**config.mk**
```make
export PLATFORM = asap7
export DESIGN_NAME = multi_delay
export DESIGN_NICKNAME = d
export VERILOG_FILES = /design/src/rtl/multi_delay.sv
export SDC_FILE = /design/constraint.sdc
export NUM_CORES = 1
export LEC_CHECK = 0
export BUFFER_PORTS_ARGS = -buffer_cell BUFx2_ASAP7_75t_R
export CAP_MARGIN = 20
export CORE_ASPECT_RATIO = 0.75
export CORE_MARGIN = 1
export CORE_UTILIZATION = 66
export CORNER = TC
export DETAILED_ROUTE_END_ITERATION = 12
export GPL_TIMING_DRIVEN = 0
export PLACE_DENSITY = 0.84
export SYNTH_ARGS = -nofsm -noshare
export SYNTH_HDL_FRONTEND = slang
export SYNTH_SLANG_ARGS = --single-unit
```
**constraint.sdc**
```tcl
# times in ps, capacitances in fF
create_clock -name clk -period 1080 [get_ports clk]
set_input_delay 216 -clock clk [delete_from_list [all_inputs] [get_ports clk]]
set_output_delay 216 -clock clk [all_outputs]
set_load 2 [all_outputs]
```
**src/rtl/multi_delay.sv**
```systemverilog
// Multi-channel programmable delay/period generator: NCH independent counters,
// each in periodic or one-shot mode, with a shared period-load port and overrun flagging.

module multi_delay_ch #(
    parameter int CBITS = 13,
    parameter int N_DEF = 7500
) (
    input  logic             clk,
    input  logic             rst,
    input  logic             en,
    input  logic             oneshot,
    input  logic             start,
    input  logic             ld,
    input  logic [CBITS-1:0] ld_val,
    input  logic             err_clr,
    output logic             sig,
    output logic             flg,
    output logic             err,
    output logic             run
);

    typedef enum logic {IDLE, RUN} state_t;

    state_t           state, state_nxt;
    logic [CBITS-1:0] cnt, cnt_nxt;
    logic [CBITS-1:0] p;
    logic             err_set;

    always_comb begin
        state_nxt = state;
        cnt_nxt   = cnt;
        err_set   = 1'b0;
        if (!en) begin
            state_nxt = IDLE;
            cnt_nxt   = '0;
        end else begin
            case (state)
                IDLE: begin
                    if (!oneshot || start) begin
                        state_nxt = RUN;
                        cnt_nxt   = '0;
                    end
                end
                RUN: begin
                    // increment only below P, so the counter can never wrap
                    if (cnt < p) begin
                        cnt_nxt = cnt + 1'b1;
                    end else begin
                        cnt_nxt = '0;
                        if (cnt == p) begin
                            if (oneshot)
                                state_nxt = IDLE;
                        end else begin
                            err_set = 1'b1;
                        end
                    end
                end
                default: state_nxt = IDLE;
            endcase
        end
    end

    always_ff @(posedge clk or posedge rst) begin
        if (rst) begin
            state <= IDLE;
            cnt   <= '0;
            p     <= CBITS'(N_DEF);
            err   <= 1'b0;
        end else begin
            state <= state_nxt;
            cnt   <= cnt_nxt;
            if (ld)
                p <= ld_val;
            // a new overrun beats a simultaneous clear
            if (err_set)
                err <= 1'b1;
            else if (err_clr)
                err <= 1'b0;
        end
    end

    assign run = (state == RUN);
    assign sig = run && (cnt == p);
    assign flg = run && (cnt < p);

endmodule

module multi_delay #(
    parameter int NCH   = 4,
    parameter int CBITS = 13,
    parameter int N_DEF = 7500,
    parameter int CHW   = 2
) (
    input  logic             clk,
    input  logic             rst,
    input  logic [NCH-1:0]   en,
    input  logic [NCH-1:0]   oneshot,
    input  logic [NCH-1:0]   start,
    input  logic             ld,
    input  logic [CHW-1:0]   ld_ch,
    input  logic [CBITS-1:0] ld_val,
    input  logic [NCH-1:0]   err_clr,
    output logic [NCH-1:0]   sig,
    output logic [NCH-1:0]   flg,
    output logic [NCH-1:0]   err,
    output logic             busy
);

    logic [NCH-1:0] run;

    // ld_ch values at or above NCH match no channel and are dropped
    for (genvar g = 0; g < NCH; g++) begin : g_ch
        multi_delay_ch #(
            .CBITS (CBITS),
            .N_DEF (N_DEF)
        ) u_ch (
            .clk     (clk),
            .rst     (rst),
            .en      (en[g]),
            .oneshot (oneshot[g]),
            .start   (start[g]),
            .ld      (ld && (ld_ch == CHW'(g))),
            .ld_val  (ld_val),
            .err_clr (err_clr[g]),
            .sig     (sig[g]),
            .flg     (flg[g]),
            .err     (err[g]),
            .run     (run[g])
        );
    end

    assign busy = |run;

endmodule

```
Word level (Yosys, flattened, before mapping). Index checks and enable logic that the tools add are counted.

Bits in registers: 112. Input port bits: 34. Output and inout bits: 13.

Add/subtract/negate cells: 4. Magnitude comparators: 4. Equal/unequal tests: 11. Muxes and demuxes: 64. Bitwise gates (word level): 4. Reductions and logical operators: 26.

Operator list (number): $mux 13 (12); $pmux 13 s2 (4); $add 13x1->13 const B (4); $eq 13x13->1 (4); $lt 13x13->1 (4); $mux 1 (44); $logic_and 1x1->1 (12); $ne 3x2->1 const B (4); $pmux 1 s2 (4); $reduce_bool 2->1 (4); $eq 2x2->1 const B (2); $logic_not 1->1 (4); $logic_or 1x1->1 (4); $not 1->1 (4); $reduce_or 4->1 (1); $eq 2x1->1 const B (1); $logic_not 2->1 (1).

Logic depth before layout (Yosys ltp). Gate-level depths: netlist of the first run.

Depth after elaboration: 6. Mapped depth: 10.

By module. A second synthesis of the first run with hierarchy kept.

Cells, all modules: 675. Area, all modules: 99.100 µm².

By module, submodules not included: multi_delay_ch (times used 4, cells an instance 167, area an instance 24.640 µm², sequential area each 10.614 µm²); multi_delay (times used 1, cells an instance 7, area an instance 0.539 µm², sequential area each 0.000 µm²).

Least setup slack after synthesis of the first run. OpenSTA, ideal clock, no wires.

Path type: register to output. Start point: register g_ch[1].u_ch.cnt[12]. End point: output port sig[1]. Arrival time: 268.4 ps. Setup slack: 595.6 ps. Stages on the path, launching flop included: 7. Path buffers: 1. Cells stage by stage: DFFASRHQNx1 -> XOR2x1 -> OR4x1 -> OR5x1 -> OR4x1 -> NOR2x1 -> BUFx2.

Longest elaborated chain between the ends: 2.

RTL lines: from (decl) (RTL line 25) `logic [CBITS-1:0] cnt, cnt_nxt;`; from (signal assigned) (RTL line 71) `cnt <= cnt_nxt;`; $eq 13x13->1 (RTL line 83) `assign sig = run && (cnt == p);`; $logic_and 1x1->1 (RTL line 83); to (decl) (RTL line 103) `output logic [NCH-1:0] sig,`.

Every way passes these cells.

Worst setup path after layout of the first run. Same ends and word-level chain as after synthesis.

==> results of run 1 <==
==> state kept, by name (all words and copies together), names as in the netlist <==
register / flops
g_ch.u_ch.p: 52
g_ch.u_ch.err: 4
g_ch.u_ch.cnt: 52
g_ch.u_ch.run: 4
==> Yosys cell counts <==
library cell	instances
AO21x1_ASAP7_75t_R	61
NAND2x1_ASAP7_75t_R	76
AO21x2_ASAP7_75t_R	1
OR2x2_ASAP7_75t_R	16
AO221x1_ASAP7_75t_R	9
AOI22x1_ASAP7_75t_R	7
BUFx6f_ASAP7_75t_R	1
OA211x2_ASAP7_75t_R	11
NOR2x1_ASAP7_75t_R	16
AO211x2_ASAP7_75t_R	5
MAJx2_ASAP7_75t_R	8
AND4x1_ASAP7_75t_R	17
OR5x1_ASAP7_75t_R	3
OR4x1_ASAP7_75t_R	16
XNOR2x2_ASAP7_75t_R	13
XNOR2x1_ASAP7_75t_R	1
AND5x1_ASAP7_75t_R	4
AO22x1_ASAP7_75t_R	11
AND2x2_ASAP7_75t_R	16
AND3x1_ASAP7_75t_R	24
OAI22x1_ASAP7_75t_R	10
OAI21x1_ASAP7_75t_R	11
AO32x1_ASAP7_75t_R	5
XOR2x2_ASAP7_75t_R	22
AOI21x1_ASAP7_75t_R	6
OA21x2_ASAP7_75t_R	67
NAND3x1_ASAP7_75t_R	3
TIEHIx1_ASAP7_75t_R	1
NOR3x1_ASAP7_75t_R	2
XOR2x1_ASAP7_75t_R	1
BUFx3_ASAP7_75t_R	3
OR3x1_ASAP7_75t_R	21
INVx1_ASAP7_75t_R	103
DFFASRHQNx1_ASAP7_75t_R	112
BUFx2_ASAP7_75t_R	33
OA222x2_ASAP7_75t_R	1
AND5x2_ASAP7_75t_R	1
AO222x2_ASAP7_75t_R	3
==> cells by family after synthesis <==
logic type,count (synthesis)
compound gates,208
xor+xnor,37
fa+ha+maj,8
buf+inv,140
flops,112
other cells,1
simple gates,215
==> worst max-delay path by stage <==
stage / endpoint / startpoint / slack (ps) / depth (start not counted)
global placement: g_ch[0].u_ch.p[12]$_DFFE_PP1P_ / rst / 268 / 2
finish: sig[1] / g_ch[1].u_ch.cnt[12]$_DFFE_PP0P_ / 476 / 7
global route: sig[1] / g_ch[1].u_ch.cnt[9]$_DFFE_PP0P_ / 463 / 7
detailed placement: sig[1] / g_ch[1].u_ch.cnt[12]$_DFFE_PP0P_ / 555 / 7
CTS: sig[1] / g_ch[1].u_ch.cnt[12]$_DFFE_PP0P_ / 475 / 7
floorplan: g_ch[0].u_ch.p[10]$_DFFE_PP1P_ / rst / 391 / 1
==> area by class of cell <==
class                           count  area [sq um]  area share, %
Inverter                          103          4.55           4.01
Clock buffer                       12          1.47           1.30
Multi-Input combinational cell    468          50.3           44.4
Tie cell                          112          4.90           4.32
Buffer                             37          2.81           2.48
Timing Repair Buffer               48          4.23           3.73
Sequential cell                   112          42.5           37.4
Clock inverter                      4         0.423          0.373
Tap cell                           78          2.27           2.01
==> report_power, final <==
group / switching, mW / internal, mW / leakage, nW
Sequential: 0.0147 / 0.101 / 18.6
Combinational: 0.0263 / 0.0310 / 61.0
Clock: 0.0417 / 0.0276 / 2.40
Total: 0.0827 / 0.159 / 81.9
==> metal layers <==
| layer | vias up | GRT usage [%] | share of wire (%) |
|---|---|---|---|
| M1 | 2691 | - | - |
| M2 | 4002 | 26.5 | 34 |
| M3 | 498 | 23.6 | 52 |
| M4 | 40 | 2.79 | 12 |
| M5 | 0 | 2.09 | 1.8 |
| M6 | 0 | 0 | 0 |
| M7 | - | 0 | 0 |
==> per-stage QoR <==
stage	cell area, sq um	instances	hold WS, ps	utilization (%)	power, mW
2_1_floorplan	105	832	54.7	-	0.164
5_1_grt	113	974	58.5	76.1	0.250
6_report	113	974	55.9	76.1	0.242
3_3_place_gp	111	956	56.1	74.2	0.173
3_5_place_dp	112	958	57.5	74.9	0.175
4_1_cts	113	974	55.7	76.1	0.242
==> critical path: stages (launching register included) <==
cell and delay, ps:
DFFASRHQNx1_ASAP7_75t_R 85, XOR2x1_ASAP7_75t_R 34, OR4x1_ASAP7_75t_R 45, OR5x1_ASAP7_75t_R 46, OR4x1_ASAP7_75t_R 47, NOR2x1_ASAP7_75t_R 19
BUFx2_ASAP7_75t_R 23, BUFx2_ASAP7_75t_R 20
==> report_table.html, run 1 <==
<table>
<tr><th>Metric</th><th>Value</th></tr>
<tr><th colspan="2">Outcome</th></tr>
<tr><td>Result of the run</td><td>finished clean</td></tr>
<tr><th colspan="2">Timing</th></tr>
<tr><td>Post-route worst setup slack</td><td>476 ps</td></tr>
<tr><td>Final total negative setup slack</td><td>0 ps</td></tr>
<tr><td>Endpoints failing setup</td><td>0</td></tr>
<tr><td>Final Skew</td><td>6.03 ps</td></tr>
<tr><td>Shortest period the worst path allows</td><td>604 ps</td></tr>
<tr><td>Measured slew at the worst slew-check pin</td><td>91.0 ps</td></tr>
<tr><td>Final-report hold violation count</td><td>0</td></tr>
<tr><td>RSZ-0062 raised after global routing</td><td>false</td></tr>
<tr><td>Final count of pins violating max slew</td><td>0</td></tr>
<tr><td>Timing-limited maximum frequency</td><td>1660 MHz</td></tr>
<tr><td>Portion of the clock cycle consumed by the worst path in the final layout</td><td>55.9%</td></tr>
<tr><td>Worst slew margin</td><td>71.6%</td></tr>
<tr><th colspan="2">Setup path</th></tr>
<tr><td>Element type at the critical path end</td><td>output pin</td></tr>
<tr><td>R2R Setup Slk</td><td>721 ps</td></tr>
<tr><td>WP data required</td><td>864 ps</td></tr>
<tr><td>Worst R2R Start</td><td>g_ch[1].u_ch.cnt[12]$_DFFE_PP0P_</td></tr>
<tr><td>Kind of start point of the critical path</td><td>register</td></tr>
<tr><td>Worst reg2reg endpoint</td><td>g_ch[1].u_ch.cnt[10]$_DFFE_PP0P_</td></tr>
<tr><td>Type of the worst setup path</td><td>register to output pin</td></tr>
<tr><td>CP Max Fanout</td><td>5</td></tr>
<tr><td>Register-to-Register Path Depth</td><td>8</td></tr>
<tr><td>Arrival time at the worst endpoint</td><td>388 ps</td></tr>
<tr><th colspan="2">Floorplanning</th></tr>
<tr><td>Die Height</td><td>12.7 um</td></tr>
<tr><td>Overall die width</td><td>16.2 um</td></tr>
<tr><td>IO Pins</td><td>47</td></tr>
<tr><td>Core Rows</td><td>39</td></tr>
<tr><td>Effective utilization at floorplan</td><td>67.2%</td></tr>
<tr><td>Core box area</td><td>149 sq um</td></tr>
<tr><td>Die Area</td><td>205 sq um</td></tr>
<tr><th colspan="2">Synthesis</th></tr>
<tr><td>Synth Register Bits</td><td>112</td></tr>
<tr><td>Most area-consuming cells after synthesis</td><td>DFFASRHQNx1_ASAP7_75t_R (42%), OA21x2_ASAP7_75t_R (6.8%), NAND2x1_ASAP7_75t_R (6.6%), AO21x1_ASAP7_75t_R (5.3%), INVx1_ASAP7_75t_R (4.5%)</td></tr>
<tr><td>Synthesis Warnings</td><td>1</td></tr>
<tr><td>Cell taking the most area after synthesis</td><td>DFFASRHQNx1_ASAP7_75t_R</td></tr>
<tr><td>Xor-xnor portion of the synthesized cell area</td><td>5.96%</td></tr>
<tr><td>Count of distinct cell types in the synthesized netlist</td><td>38</td></tr>
<tr><td>Compound-cell area share of the yosys netlist</td><td>23.2%</td></tr>
<tr><td>Synthesized area divided by synthesized cell count</td><td>0.139 sq um</td></tr>
<tr><td>Mapped Cells</td><td>721</td></tr>
<tr><td>Area share of the leading cell type in the synthesized netlist</td><td>42.4%</td></tr>
<tr><td>Sequential area share after synthesis</td><td>42.4%</td></tr>
<tr><td>Largest family of logic cells by synthesized area</td><td>compound AO/OA/AOI/OAI gates</td></tr>
<tr><td>Post-synthesis instance area</td><td>100 sq um</td></tr>
<tr><td>Area fraction in and, or, nand and nor cells after synthesis</td><td>20.0%</td></tr>
<tr><td>Area share of fa/ha/maj cells after synthesis</td><td>1.05%</td></tr>
<tr><th colspan="2">Routing</th></tr>
<tr><td>Via count</td><td>7231</td></tr>
<tr><td>Routed length on M2</td><td>630 um</td></tr>
<tr><td>Detailed-routed wire length on M4</td><td>224 um</td></tr>
<tr><td>Total DRC errors in the routed layout</td><td>0</td></tr>
<tr><td>Sum of M3 wire segment lengths after detailed routing</td><td>972 um</td></tr>
<tr><td>First-pass DRT Iterations</td><td>4</td></tr>
<tr><td>Wire length per cell after detailed routing</td><td>1.91 um</td></tr>
<tr><td>Number of DRC markers in iteration 0</td><td>163</td></tr>
<tr><td>Number of nets with antenna violations after detailed routing</td><td>0</td></tr>
<tr><td>Vias per Instance</td><td>7.42</td></tr>
<tr><td>Total routed wirelength</td><td>1860 um</td></tr>
<tr><th colspan="2">Clocking</th></tr>
<tr><td>Number of buffers on the longest clock path</td><td>2</td></tr>
<tr><td>Number of instances resized during post-cts repair</td><td>0</td></tr>
<tr><td>Hold Buf Count CTS</td><td>0</td></tr>
<tr><td>Cell chosen for the clock root</td><td>BUFx4_ASAP7_75t_R</td></tr>
<tr><td>Clock latency on the worst-skew pair</td><td>70 ps</td></tr>
<tr><td>Clk sinks</td><td>112</td></tr>
<tr><td>Clock transition at the register clock pins on the worst setup and hold paths after CTS</td><td>33 ps</td></tr>
<tr><td>Setup bufs post-CTS</td><td>0</td></tr>
<tr><td>Clock tree from TritonCTS</td><td>done</td></tr>
<tr><td>H-tree levels</td><td>3</td></tr>
<tr><td>TritonCTS Buffers</td><td>9</td></tr>
<tr><th colspan="2">Job</th></tr>
<tr><td>Max-cap check violation count</td><td>0</td></tr>
<tr><th colspan="2">Cells and area</th></tr>
<tr><td>Synth-to-layout area growth</td><td>13.3%</td></tr>
<tr><td>Net count reported at finish</td><td>925</td></tr>
<tr><td>Antenna cell count</td><td>0</td></tr>
<tr><td>Layout fillers</td><td>700</td></tr>
<tr><td>Leading cell types in the layout, fill and taps excluded</td><td>DFFASRHQNx1_ASAP7_75t_R (112), TIEHIx1_ASAP7_75t_R (112), INVx1_ASAP7_75t_R (102)</td></tr>
<tr><td>Ratio of cells with drive above 1 in the final layout</td><td>29.7%</td></tr>
<tr><th colspan="2">Global route</th></tr>
<tr><td>Vias in the first global route</td><td>6615</td></tr>
<tr><td>Global-route wire length before repair</td><td>3060 um</td></tr>
<tr><td>GRT Resource Usage Total</td><td>11.2%</td></tr>
<tr><td>Maximum number of pins on one net before global-route repair</td><td>57</td></tr>
<tr><td>Remaining global-route overflow</td><td>0</td></tr>
<tr><th colspan="2">Power</th></tr>
<tr><td>Highest ir drop seen on vdd</td><td>0.000827 V</td></tr>
<tr><td>Pleak</td><td>81.9 nW</td></tr>
<tr><td>Total power density per cell area</td><td>2130 mW/mm^2</td></tr>
<tr><th colspan="2">Placement</th></tr>
<tr><td>Final HPWL from detailed placement</td><td>1430 um</td></tr>
<tr><td>Final Wtd Congestion</td><td>0.589</td></tr>
<tr><td>Pre-CTS worst setup slack</td><td>555 ps</td></tr>
<tr><td>Count of buffers inserted at the top-level ports</td><td>46</td></tr>
<tr><th colspan="2">Worst hold path</th></tr>
<tr><td>Class of the tightest hold or removal check</td><td>register to register</td></tr>
<tr><td>Number of cells traversed by the worst hold path</td><td>1</td></tr>
<tr><td>Destination of the worst hold path</td><td>g_ch[2].u_ch.err$_DFFE_PP0P_</td></tr>
<tr><td>Startpoint of the lowest-slack hold path</td><td>g_ch[2].u_ch.err$_DFFE_PP0P_</td></tr>
</table>
Power figures use the tool's default switching activity.
==> run 2, diff against run 1 <==
--- a/config.mk
+++ b/config.mk
@@ -9,11 +9,11 @@
 export CAP_MARGIN = 20
 export CORE_ASPECT_RATIO = 0.75
 export CORE_MARGIN = 1
-export CORE_UTILIZATION = 66
+export CORE_UTILIZATION = 61
 export CORNER = TC
 export DETAILED_ROUTE_END_ITERATION = 12
 export GPL_TIMING_DRIVEN = 0
-export PLACE_DENSITY = 0.84
+export PLACE_DENSITY = 0.79
 export SYNTH_ARGS = -nofsm -noshare
 export SYNTH_HDL_FRONTEND = slang
 export SYNTH_SLANG_ARGS = --single-unit
==> constraint.sdc (replaced) <==
# times in ps, capacitances in fF
create_clock -name clk -period 632 [get_ports clk]
set_input_delay 126.4 -clock clk [delete_from_list [all_inputs] [get_ports clk]]
set_output_delay 126.4 -clock clk [all_outputs]
set_load 2 [all_outputs]
==> run 2 against run 1 <==
Register-to-register slack worse by 450 ps; critical path depth stayed put; die area is 7.0% higher; highest routed layer unchanged; critical path type unchanged; non-clock buffer count stayed put.
==> report_table.html, run 2 (same netlist as run 1, synthesis figures left out) <==
<table>
<tr><th>Metric</th><th>Value</th></tr>
<tr><th colspan="2">Timing</th></tr>
<tr><td>Shortest period the worst path allows</td><td>509 ps</td></tr>
<tr><td>Measured slew at the worst slew-check pin</td><td>75.4 ps (-15.6 ps)</td></tr>
<tr><td>Post-route worst setup slack</td><td>123 ps (-353 ps)</td></tr>
<tr><td>Timing-limited maximum frequency</td><td>1960 MHz</td></tr>
<tr><td>RSZ-0062 raised after global routing</td><td>false</td></tr>
<tr><td>Final count of pins violating max slew</td><td>0 (unchanged)</td></tr>
<tr><td>Final-report hold violation count</td><td>0 (unchanged)</td></tr>
<tr><td>Portion of the clock cycle consumed by the worst path in the final layout</td><td>80.6%</td></tr>
<tr><td>Endpoints failing setup</td><td>0 (unchanged)</td></tr>
<tr><td>Worst slew margin</td><td>76.4% (+4.9 points)</td></tr>
<tr><td>Final Skew</td><td>6.55 ps (+0.516 ps)</td></tr>
<tr><td>Final total negative setup slack</td><td>0 ps (unchanged)</td></tr>
<tr><th colspan="2">Cells and area</th></tr>
<tr><td>Net count reported at finish</td><td>925 (unchanged)</td></tr>
<tr><td>Final standard cell utilization of the core</td><td>71.2% (-4.9 points)</td></tr>
<tr><td>Final non-filler cell total</td><td>976 (+0.21%)</td></tr>
<tr><td>Ratio of cells with drive above 1 in the final layout</td><td>29.7% (unchanged)</td></tr>
<tr><td>Synth-to-layout area growth</td><td>13.3% (unchanged)</td></tr>
<tr><td>Layout fillers</td><td>824 (+18%)</td></tr>
<tr><td>Antenna cell count</td><td>0 (unchanged)</td></tr>
<tr><td>Registers with the highest flip-flop counts</td><td>g_ch.u_ch.cnt x52, g_ch.u_ch.p x52</td></tr>
<tr><td>Leading cell types in the layout, fill and taps excluded</td><td>DFFASRHQNx1_ASAP7_75t_R (112), TIEHIx1_ASAP7_75t_R (112), INVx1_ASAP7_75t_R (102)</td></tr>
<tr><th colspan="2">Setup path</th></tr>
<tr><td>Crit path largest cell delay</td><td>83 ps (-2 ps)</td></tr>
<tr><td>CP Max Fanout</td><td>6 (+1)</td></tr>
<tr><td>Slowest CP cell</td><td>DFFASRHQNx1_ASAP7_75t_R</td></tr>
<tr><td>Cells along the critical path</td><td>XOR2x2 &gt; OR4x1 &gt; OR5x1 &gt; OR4x1 &gt; NOR2x1 &gt; BUFx2 &gt; BUFx2</td></tr>
<tr><td>Element type at the critical path end</td><td>output pin</td></tr>
<tr><td>Arrival time at the worst endpoint</td><td>383 ps (-5 ps)</td></tr>
<tr><td>Crit path buf inv count</td><td>2 (unchanged)</td></tr>
<tr><td>Cell type group with the largest total delay on the critical path</td><td>simple AND/OR/NAND/NOR gates</td></tr>
<tr><td>Kind of start point of the critical path</td><td>register</td></tr>
<tr><td>WP data required</td><td>506 ps (-358 ps)</td></tr>
<tr><td>Type of the worst setup path</td><td>register to output pin</td></tr>
<tr><th colspan="2">Outcome</th></tr>
<tr><td>Result of the run</td><td>finished clean</td></tr>
<tr><th colspan="2">Worst hold path</th></tr>
<tr><td>Class of the tightest hold or removal check</td><td>register to register</td></tr>
<tr><th colspan="2">Placement</th></tr>
<tr><td>Final HPWL from detailed placement</td><td>1490 um (+4.5%)</td></tr>
<tr><td>Count of buffers inserted at the top-level ports</td><td>46 (unchanged)</td></tr>
<tr><td>Pre-CTS worst setup slack</td><td>205 ps (-350 ps)</td></tr>
<tr><td>Cell count after placement</td><td>960 (+0.21%)</td></tr>
<tr><td>Final Wtd Congestion</td><td>0.592 (+0.65%)</td></tr>
<tr><th colspan="2">Clocking</th></tr>
<tr><td>Number of instances resized during post-cts repair</td><td>0 (unchanged)</td></tr>
<tr><td>Clk sinks</td><td>112 (unchanged)</td></tr>
<tr><td>Setup bufs post-CTS</td><td>0 (unchanged)</td></tr>
<tr><td>TritonCTS Buffers</td><td>9 (unchanged)</td></tr>
<tr><td>Clock tree from TritonCTS</td><td>done</td></tr>
<tr><td>Number of buffers on the longest clock path</td><td>2 (unchanged)</td></tr>
<tr><td>Cell chosen for the clock root</td><td>BUFx4_ASAP7_75t_R</td></tr>
<tr><td>Clock transition at the register clock pins on the worst setup and hold paths after CTS</td><td>33 ps (about the same)</td></tr>
<tr><td>Clock latency on the worst-skew pair</td><td>71 ps (about the same)</td></tr>
<tr><td>Hold Buf Count CTS</td><td>0 (unchanged)</td></tr>
<tr><td>H-tree levels</td><td>3 (unchanged)</td></tr>
<tr><th colspan="2">Power</th></tr>
<tr><td>Highest ir drop seen on vdd</td><td>0.00168 V (+100%)</td></tr>
<tr><td>Total power density per cell area</td><td>3650 mW/mm^2 (+71%)</td></tr>
<tr><td>Pleak</td><td>81.8 nW (-0.11%)</td></tr>
<tr><th colspan="2">Routing</th></tr>
<tr><td>Detailed-routed wire length on M4</td><td>227 um (+1.3%)</td></tr>
<tr><td>Total DRC errors in the routed layout</td><td>0 (unchanged)</td></tr>
<tr><td>First-pass DRT Iterations</td><td>4 (unchanged)</td></tr>
<tr><td>Vias per Instance</td><td>7.45 (+0.37%)</td></tr>
<tr><td>Sum of M3 wire segment lengths after detailed routing</td><td>977 um (+0.51%)</td></tr>
<tr><td>Total routed wirelength</td><td>1950 um (+4.7%)</td></tr>
<tr><td>Top layer reached by signal wires</td><td>M5</td></tr>
<tr><td>Number of nets with antenna violations after detailed routing</td><td>0 (unchanged)</td></tr>
<tr><td>Routed length on M2</td><td>702 um (+11%)</td></tr>
<tr><td>Number of DRC markers in iteration 0</td><td>204 (+25%)</td></tr>
<tr><td>Via count</td><td>7273 (+0.58%)</td></tr>
<tr><td>Wire length per cell after detailed routing</td><td>1.99 um (+4.5%)</td></tr>
<tr><th colspan="2">Floorplanning</th></tr>
<tr><td>Effective utilization at floorplan</td><td>62.9% (-4.3 points)</td></tr>
<tr><td>Core Rows</td><td>40 (+2.6%)</td></tr>
<tr><td>Die Height</td><td>13.1 um (+3.4%)</td></tr>
<tr><td>Core box area</td><td>159 sq um (+6.9%)</td></tr>
<tr><td>IO Pins</td><td>47 (unchanged)</td></tr>
<tr><td>Overall die width</td><td>16.8 um (+3.5%)</td></tr>
<tr><td>Die Area</td><td>220 sq um (+7.0%)</td></tr>
<tr><th colspan="2">Global route</th></tr>
<tr><td>Vias in the first global route</td><td>6623 (+0.12%)</td></tr>
<tr><td>Remaining global-route overflow</td><td>0 (unchanged)</td></tr>
<tr><td>GRT Resource Usage Total</td><td>11.1% (-0.17 points)</td></tr>
<tr><td>Maximum number of pins on one net before global-route repair</td><td>47 (-18%)</td></tr>
<tr><td>Global-route wire length before repair</td><td>3160 um (+3.2%)</td></tr>
<tr><th colspan="2">Job</th></tr>
<tr><td>Max-cap check violation count</td><td>0 (unchanged)</td></tr>
</table>
[run 2: final timing paths]
kind	startpoint	depth (start not counted)	endpoint	slack, ps
worst min-delay path	g_ch[2].u_ch.err$_DFFE_PP0P_	1	g_ch[2].u_ch.err$_DFFE_PP0P_	56
worst max-delay path	g_ch[1].u_ch.cnt[9]$_DFFE_PP0P_	7	sig[1]	123
max in group asynchronous	rst	4	g_ch[0].u_ch.p[11]$_DFFE_PP1P_	422
worst min register to register	g_ch[2].u_ch.err$_DFFE_PP0P_	1	g_ch[2].u_ch.err$_DFFE_PP0P_	56
worst max register to register	g_ch[1].u_ch.cnt[12]$_DFFE_PP0P_	8	g_ch[1].u_ch.cnt[10]$_DFFE_PP0P_	275
min in group asynchronous	rst	2	g_ch[2].u_ch.p[1]$_DFFE_PP0P_	61
[run 2: final cells by class]
type | instances | area (sq um) | share of cell area, %
multi-input cells | 468 | 50.3 | 44.4
flip-flops and latches | 112 | 42.5 | 37.4
tie cells | 112 | 4.90 | 4.32
inverters | 103 | 4.55 | 4.01
repair buffers | 48 | 4.23 | 3.73
plain buffers | 37 | 2.81 | 2.48
well taps | 80 | 2.33 | 2.06
clock buffers | 13 | 1.57 | 1.39
clock inverters | 3 | 0.262 | 0.231
[run 2: worst reg2reg max path, delay by kind of cell (launching register included)]
kind            cells  stage delay [ps]
compound gates      3              101
xor+xnor            1               34
buf+inv             1               22
flops               1               84
simple gates        3              115
[run 2: layer usage]
layer / track usage, % / vias to the layer above
M3: 22.7 / 490
M2: 26.3 / 4041
M1: - / 2690
M5: 2.23 / 0
M6: 0 / 0
M4: 3.04 / 52
M7: 0 / -
[run 2: through the flow]
step	total power, mW	hold WS [ps]	instance area (sq um)
3_5_place_dp	0.299	57.5	112
6_report	0.414	56.1	113
4_1_cts	0.414	55.8	113
5_1_grt	0.426	54.9	113
3_3_place_gp	0.295	57.0	111
2_1_floorplan	0.281	54.7	105
[run 2: power by group]
group          switching [mW]  internal, mW  total (mW)
sequential             0.0250         0.172       0.197
clock                  0.0702        0.0483       0.119
combinational          0.0452        0.0529      0.0982
==> run 3, diff against run 2 <==
--- a/config.mk
+++ b/config.mk
@@ -5,15 +5,16 @@
 export SDC_FILE = /design/constraint.sdc
 export NUM_CORES = 1
 export LEC_CHECK = 0
+export ABC_AREA = 1
 export BUFFER_PORTS_ARGS = -buffer_cell BUFx2_ASAP7_75t_R
 export CAP_MARGIN = 20
 export CORE_ASPECT_RATIO = 0.75
 export CORE_MARGIN = 1
-export CORE_UTILIZATION = 61
+export CORE_UTILIZATION = 62
 export CORNER = TC
 export DETAILED_ROUTE_END_ITERATION = 12
 export GPL_TIMING_DRIVEN = 0
-export PLACE_DENSITY = 0.79
+export PLACE_DENSITY = 0.8
 export SYNTH_ARGS = -nofsm -noshare
 export SYNTH_HDL_FRONTEND = slang
 export SYNTH_SLANG_ARGS = --single-unit
==> constraint.sdc (replaced) <==
# times in ps, capacitances in fF
create_clock -name clk -period 470 [get_ports clk]
set_input_delay 94 -clock clk [delete_from_list [all_inputs] [get_ports clk]]
set_output_delay 94 -clock clk [all_outputs]
set_load 2 [all_outputs]
==> run 3 against run 2 <==
Final cell count rose by 13%; first-iteration DRC count fell by 39%; worst hold slack got worse by 27 ps; critical path type unchanged; clock skew fell by 0.34 ps; combinational power rose by 93%; critical path depth rose by 2.
==> report_table.html, run 3 <==
<table>
<tr><th>Metric</th><th>Value</th></tr>
<tr><th colspan="2">Outcome</th></tr>
<tr><td>Result of the run</td><td>finished clean</td></tr>
<tr><th colspan="2">Synthesis</th></tr>
<tr><td>Mapped Cells</td><td>838 (+16%)</td></tr>
<tr><td>Synth Register Bits</td><td>112 (unchanged)</td></tr>
<tr><td>Most area-consuming cells after synthesis</td><td>DFFASRHQNx1_ASAP7_75t_R (37%), NAND2x1_ASAP7_75t_R (8.9%), NOR2x1_ASAP7_75t_R (7.8%), XOR2x2_ASAP7_75t_R (6.6%), OAI21x1_ASAP7_75t_R (6.0%)</td></tr>
<tr><td>Leading cell type by number of instances after synthesis</td><td>NAND2x1_ASAP7_75t_R</td></tr>
<tr><td>Area fraction in and, or, nand and nor cells after synthesis</td><td>25.9% (+5.9 points)</td></tr>
<tr><td>Synthesized area divided by synthesized cell count</td><td>0.136 sq um (-2.0%)</td></tr>
<tr><td>Area share of the leading cell type in the synthesized netlist</td><td>37.2% (-5.2 points)</td></tr>
<tr><td>Xor-xnor portion of the synthesized cell area</td><td>10.9% (+4.9 points)</td></tr>
<tr><td>Fraction of registers with async set/reset</td><td>100% (unchanged)</td></tr>
<tr><td>Most common library cells after synthesis</td><td>NAND2x1_ASAP7_75t_R (116), DFFASRHQNx1_ASAP7_75t_R (112), INVx1_ASAP7_75t_R (108)</td></tr>
<tr><td>Most instantiated flip-flop cell in the synthesis netlist</td><td>DFFASRHQNx1_ASAP7_75t_R</td></tr>
<tr><td>Post-synthesis instance area</td><td>114 sq um (+14%)</td></tr>
<tr><td>Cell taking the most area after synthesis</td><td>DFFASRHQNx1_ASAP7_75t_R</td></tr>
<tr><td>Count of distinct cell types in the synthesized netlist</td><td>34 (-11%)</td></tr>
<tr><td>Compound-cell area share of the yosys netlist</td><td>17.4% (-5.8 points)</td></tr>
<tr><td>Largest family of logic cells by synthesized area</td><td>simple AND/OR/NAND/NOR gates</td></tr>
<tr><td>Sequential area share after synthesis</td><td>37.2% (-5.2 points)</td></tr>
<tr><td>Synthesis Warnings</td><td>1 (unchanged)</td></tr>
<tr><td>Area share of fa/ha/maj cells after synthesis</td><td>0.921% (-0.13 points)</td></tr>
<tr><th colspan="2">Clocking</th></tr>
<tr><td>Clock tree from TritonCTS</td><td>done</td></tr>
<tr><td>Clk sinks</td><td>112 (unchanged)</td></tr>
<tr><td>Clock transition at the register clock pins on the worst setup and hold paths after CTS</td><td>33 ps (about the same)</td></tr>
<tr><td>Number of buffers on the longest clock path</td><td>2 (unchanged)</td></tr>
<tr><td>H-tree levels</td><td>3 (unchanged)</td></tr>
<tr><td>Cell chosen for the clock root</td><td>BUFx4_ASAP7_75t_R</td></tr>
<tr><td>Hold Buf Count CTS</td><td>0 (unchanged)</td></tr>
<tr><td>TritonCTS Buffers</td><td>9 (unchanged)</td></tr>
<tr><td>Number of instances resized during post-cts repair</td><td>0 (unchanged)</td></tr>
<tr><td>Clock latency on the worst-skew pair</td><td>71 ps (about the same)</td></tr>
<tr><td>Setup bufs post-CTS</td><td>0 (unchanged)</td></tr>
<tr><th colspan="2">Timing</th></tr>
<tr><td>RSZ-0062 raised after global routing</td><td>false</td></tr>
<tr><td>Measured slew at the worst slew-check pin</td><td>88.0 ps (+12.6 ps)</td></tr>
<tr><td>Final count of pins violating max slew</td><td>0 (unchanged)</td></tr>
<tr><td>Final total negative setup slack</td><td>0 ps (unchanged)</td></tr>
<tr><td>Portion of the clock cycle consumed by the worst path in the final layout</td><td>95.6%</td></tr>
<tr><td>Worst slew margin</td><td>72.5% (-3.9 points)</td></tr>
<tr><td>Final-report hold violation count</td><td>0 (unchanged)</td></tr>
<tr><td>Endpoints failing setup</td><td>0 (unchanged)</td></tr>
<tr><td>Timing-limited maximum frequency</td><td>2230 MHz</td></tr>
<tr><td>Shortest period the worst path allows</td><td>449 ps</td></tr>
<tr><td>Final Skew</td><td>6.21 ps (-0.338 ps)</td></tr>
<tr><th colspan="2">Setup path</th></tr>
<tr><td>Register-to-Register Path Depth</td><td>8 (unchanged)</td></tr>
<tr><td>Arrival time at the worst endpoint</td><td>355 ps (-27 ps)</td></tr>
<tr><td>Kind of start point of the critical path</td><td>register</td></tr>
<tr><td>Type of the worst setup path</td><td>register to output pin</td></tr>
<tr><td>CP Max Fanout</td><td>4 (-2)</td></tr>
<tr><td>Element type at the critical path end</td><td>output pin</td></tr>
<tr><td>WP data required</td><td>376 ps (-130 ps)</td></tr>
<tr><th colspan="2">Routing</th></tr>
<tr><td>Number of DRC markers in iteration 0</td><td>124 (-39%)</td></tr>
<tr><td>Total routed wirelength</td><td>1910 um (-1.7%)</td></tr>
<tr><td>Vias per Instance</td><td>6.68 (-10%)</td></tr>
<tr><td>Via count</td><td>7335 (+0.85%)</td></tr>
<tr><td>Wire length per cell after detailed routing</td><td>1.74 um (-13%)</td></tr>
<tr><td>Number of nets with antenna violations after detailed routing</td><td>0 (unchanged)</td></tr>
<tr><td>First-pass DRT Iterations</td><td>4 (unchanged)</td></tr>
<tr><td>Total DRC errors in the routed layout</td><td>0 (unchanged)</td></tr>
<tr><th colspan="2">Placement</th></tr>
<tr><td>Count of buffers inserted at the top-level ports</td><td>46 (unchanged)</td></tr>
<tr><td>Final HPWL from detailed placement</td><td>1520 um (+1.5%)</td></tr>
<tr><td>Final Wtd Congestion</td><td>0.572 (-3.4%)</td></tr>
<tr><th colspan="2">Cells and area</th></tr>
<tr><td>Ratio of cells with drive above 1 in the final layout</td><td>23.4% (-6.3 points)</td></tr>
<tr><td>Most common cell after layout, fill and taps aside</td><td>NAND2x1_ASAP7_75t_R</td></tr>
<tr><td>Leading cell types in the layout, fill and taps excluded</td><td>NAND2x1_ASAP7_75t_R (116), DFFASRHQNx1_ASAP7_75t_R (112), TIEHIx1_ASAP7_75t_R (112)</td></tr>
<tr><td>Antenna cell count</td><td>0 (unchanged)</td></tr>
<tr><td>Sequential Area</td><td>42.5 sq um (unchanged)</td></tr>
<tr><td>Layout fillers</td><td>1011 (+23%)</td></tr>
<tr><td>Area taken by multi-input logic gates</td><td>62.8 sq um (+25%)</td></tr>
<tr><td>Registers with the highest flip-flop counts</td><td>g_ch.u_ch.cnt x52, g_ch.u_ch.p x52</td></tr>
<tr><td>Synth-to-layout area growth</td><td>11.8%</td></tr>
<tr><td>Net count reported at finish</td><td>1042 (+13%)</td></tr>
<tr><td>Final standard cell utilization of the core</td><td>70.3% (-0.90 points)</td></tr>
<tr><th colspan="2">Floorplanning</th></tr>
<tr><td>IO Pins</td><td>47 (unchanged)</td></tr>
<tr><td>Die Area</td><td>243 sq um (+10%)</td></tr>
<tr><td>Die Height</td><td>13.7 um (+4.9%)</td></tr>
<tr><td>Overall die width</td><td>17.7 um (+5.1%)</td></tr>
<tr><td>Core box area</td><td>181 sq um (+14%)</td></tr>
<tr><td>Effective utilization at floorplan</td><td>62.9% (about the same)</td></tr>
<tr><td>Core Rows</td><td>43 (+7.5%)</td></tr>
<tr><th colspan="2">Global route</th></tr>
<tr><td>Maximum number of pins on one net before global-route repair</td><td>51 (+8.5%)</td></tr>
<tr><td>Global-route wire length before repair</td><td>3140 um (-0.44%)</td></tr>
<tr><td>Remaining global-route overflow</td><td>0 (unchanged)</td></tr>
<tr><td>GRT Resource Usage Total</td><td>9.95% (-1.1 points)</td></tr>
<tr><td>Vias in the first global route</td><td>6557 (-1.0%)</td></tr>
<tr><th colspan="2">Power</th></tr>
<tr><td>Total power density per cell area</td><td>4770 mW/mm^2 (+31%)</td></tr>
<tr><td>Pleak</td><td>91.9 nW (+12%)</td></tr>
<tr><td>Total design power</td><td>608 uW (+47%)</td></tr>
<tr><td>Highest ir drop seen on vdd</td><td>0.00305 V (+81%)</td></tr>
<tr><th colspan="2">Worst hold path</th></tr>
<tr><td>Class of the tightest hold or removal check</td><td>primary input to register</td></tr>
<tr><td>Number of cells traversed by the worst hold path</td><td>2 (+1)</td></tr>
<tr><th colspan="2">Job</th></tr>
<tr><td>Max-cap check violation count</td><td>0 (unchanged)</td></tr>
</table>
==> run 3: changes by cell type after synthesis, sizes merged, moves of 12 or more <==
cell   previous run  this run
XOR2             23        55
OR3              21         9
OR4              16         4
NOR2             16       112
OA21             67        20
OAI21            11        59
AND4             17         3
NAND2            76       123
AOI21             6        46
==> run 3: kinds of logic (layout without fill, tap and decap cells) <==
family | count (synthesis) | in the layout
AO/OA/AOI/OAI | 185 | 185
XOR/XNOR | 76 | 76
adder cells (fa/ha/maj) | 8 | 8
buffers and inverters | 151 | 214
flip-flops | 112 | 112
other | 1 | 112
AND/OR/NAND/NOR | 305 | 305
==> run 3: worst paths after layout <==
| path | to | startpoint | slack, ps |
|---|---|---|---|
| min reg2reg | g_ch[1].u_ch.cnt[7]$_DFFE_PP0P_ | g_ch[1].u_ch.cnt[7]$_DFFE_PP0P_ | 64 |
| max reg2reg | g_ch[0].u_ch.cnt[2]$_DFFE_PP0P_ | g_ch[0].u_ch.cnt[7]$_DFFE_PP0P_ | 184 |
| min | g_ch[3].u_ch.run$_DFF_PP0_ | oneshot[3] | 29 |
| max in group asynchronous | g_ch[3].u_ch.p[6]$_DFFE_PP1P_ | rst | 297 |
| min in group asynchronous | g_ch[2].u_ch.run$_DFF_PP0_ | rst | 30 |
| max | flg[1] | g_ch[1].u_ch.p[12]$_DFFE_PP1P_ | 21 |
==> run 3: stage by stage <==
stage	cell area [sq um]	worst slack [ps]	hold WS (ps)	instances
final	127	20.6	28.9	1098
after global routing	127	8.14	26.2	1098
after CTS	127	21.8	27.5	1098
after detailed placement	126	104	65.7	1083
after global placement	125	46.7	65.8	1081
after floorplan	119	136	61.2	949
==> run 3: per-layer routing <==
layer | vias to the layer above | GRT usage [%] | routed length (um)
M3 | 411 | 18.2 | 876
M7 | - | 0 | 0
M5 | 0 | 2.04 | 43
M6 | 0 | 0 | 0
M2 | 4057 | 26.8 | 794
M1 | 2826 | - | -
M4 | 41 | 2.29 | 198
==> run 3: area by class of cell <==
class                           instances  share of cell area, %
Inverter                              112                   3.92
Clock buffer                           10                  0.881
Multi-Input combinational cell        574                   49.3
Tap cell                               86                   1.97
Tie cell                              112                   3.84
Sequential cell                       112                   33.3
Timing Repair Buffer                   48                   3.32
Clock inverter                          5                  0.538
Buffer                                 39                   2.92
==> run 3: worst max-delay path, cell delays in order (launching register included) <==
cell	delay (ps)
DFFASRHQNx1_ASAP7_75t_R	86
XOR2x1_ASAP7_75t_R	37
NOR2x1_ASAP7_75t_R	22
NAND2x2_ASAP7_75t_R	14
NOR2x2_ASAP7_75t_R	15
OAI21x1_ASAP7_75t_R	21
NAND2x1_ASAP7_75t_R	29
NOR2x1_ASAP7_75t_R	15
BUFx2_ASAP7_75t_R	22
BUFx2_ASAP7_75t_R	21
==> run 3: report_power, final <==
group          internal [mW]  leakage, nW  switching, mW  total, mW
registers              0.233         17.9         0.0392      0.272
logic                 0.0898         72.1          0.100      0.190
clock network         0.0499         1.96         0.0964      0.146
total                  0.373         91.9          0.236      0.608
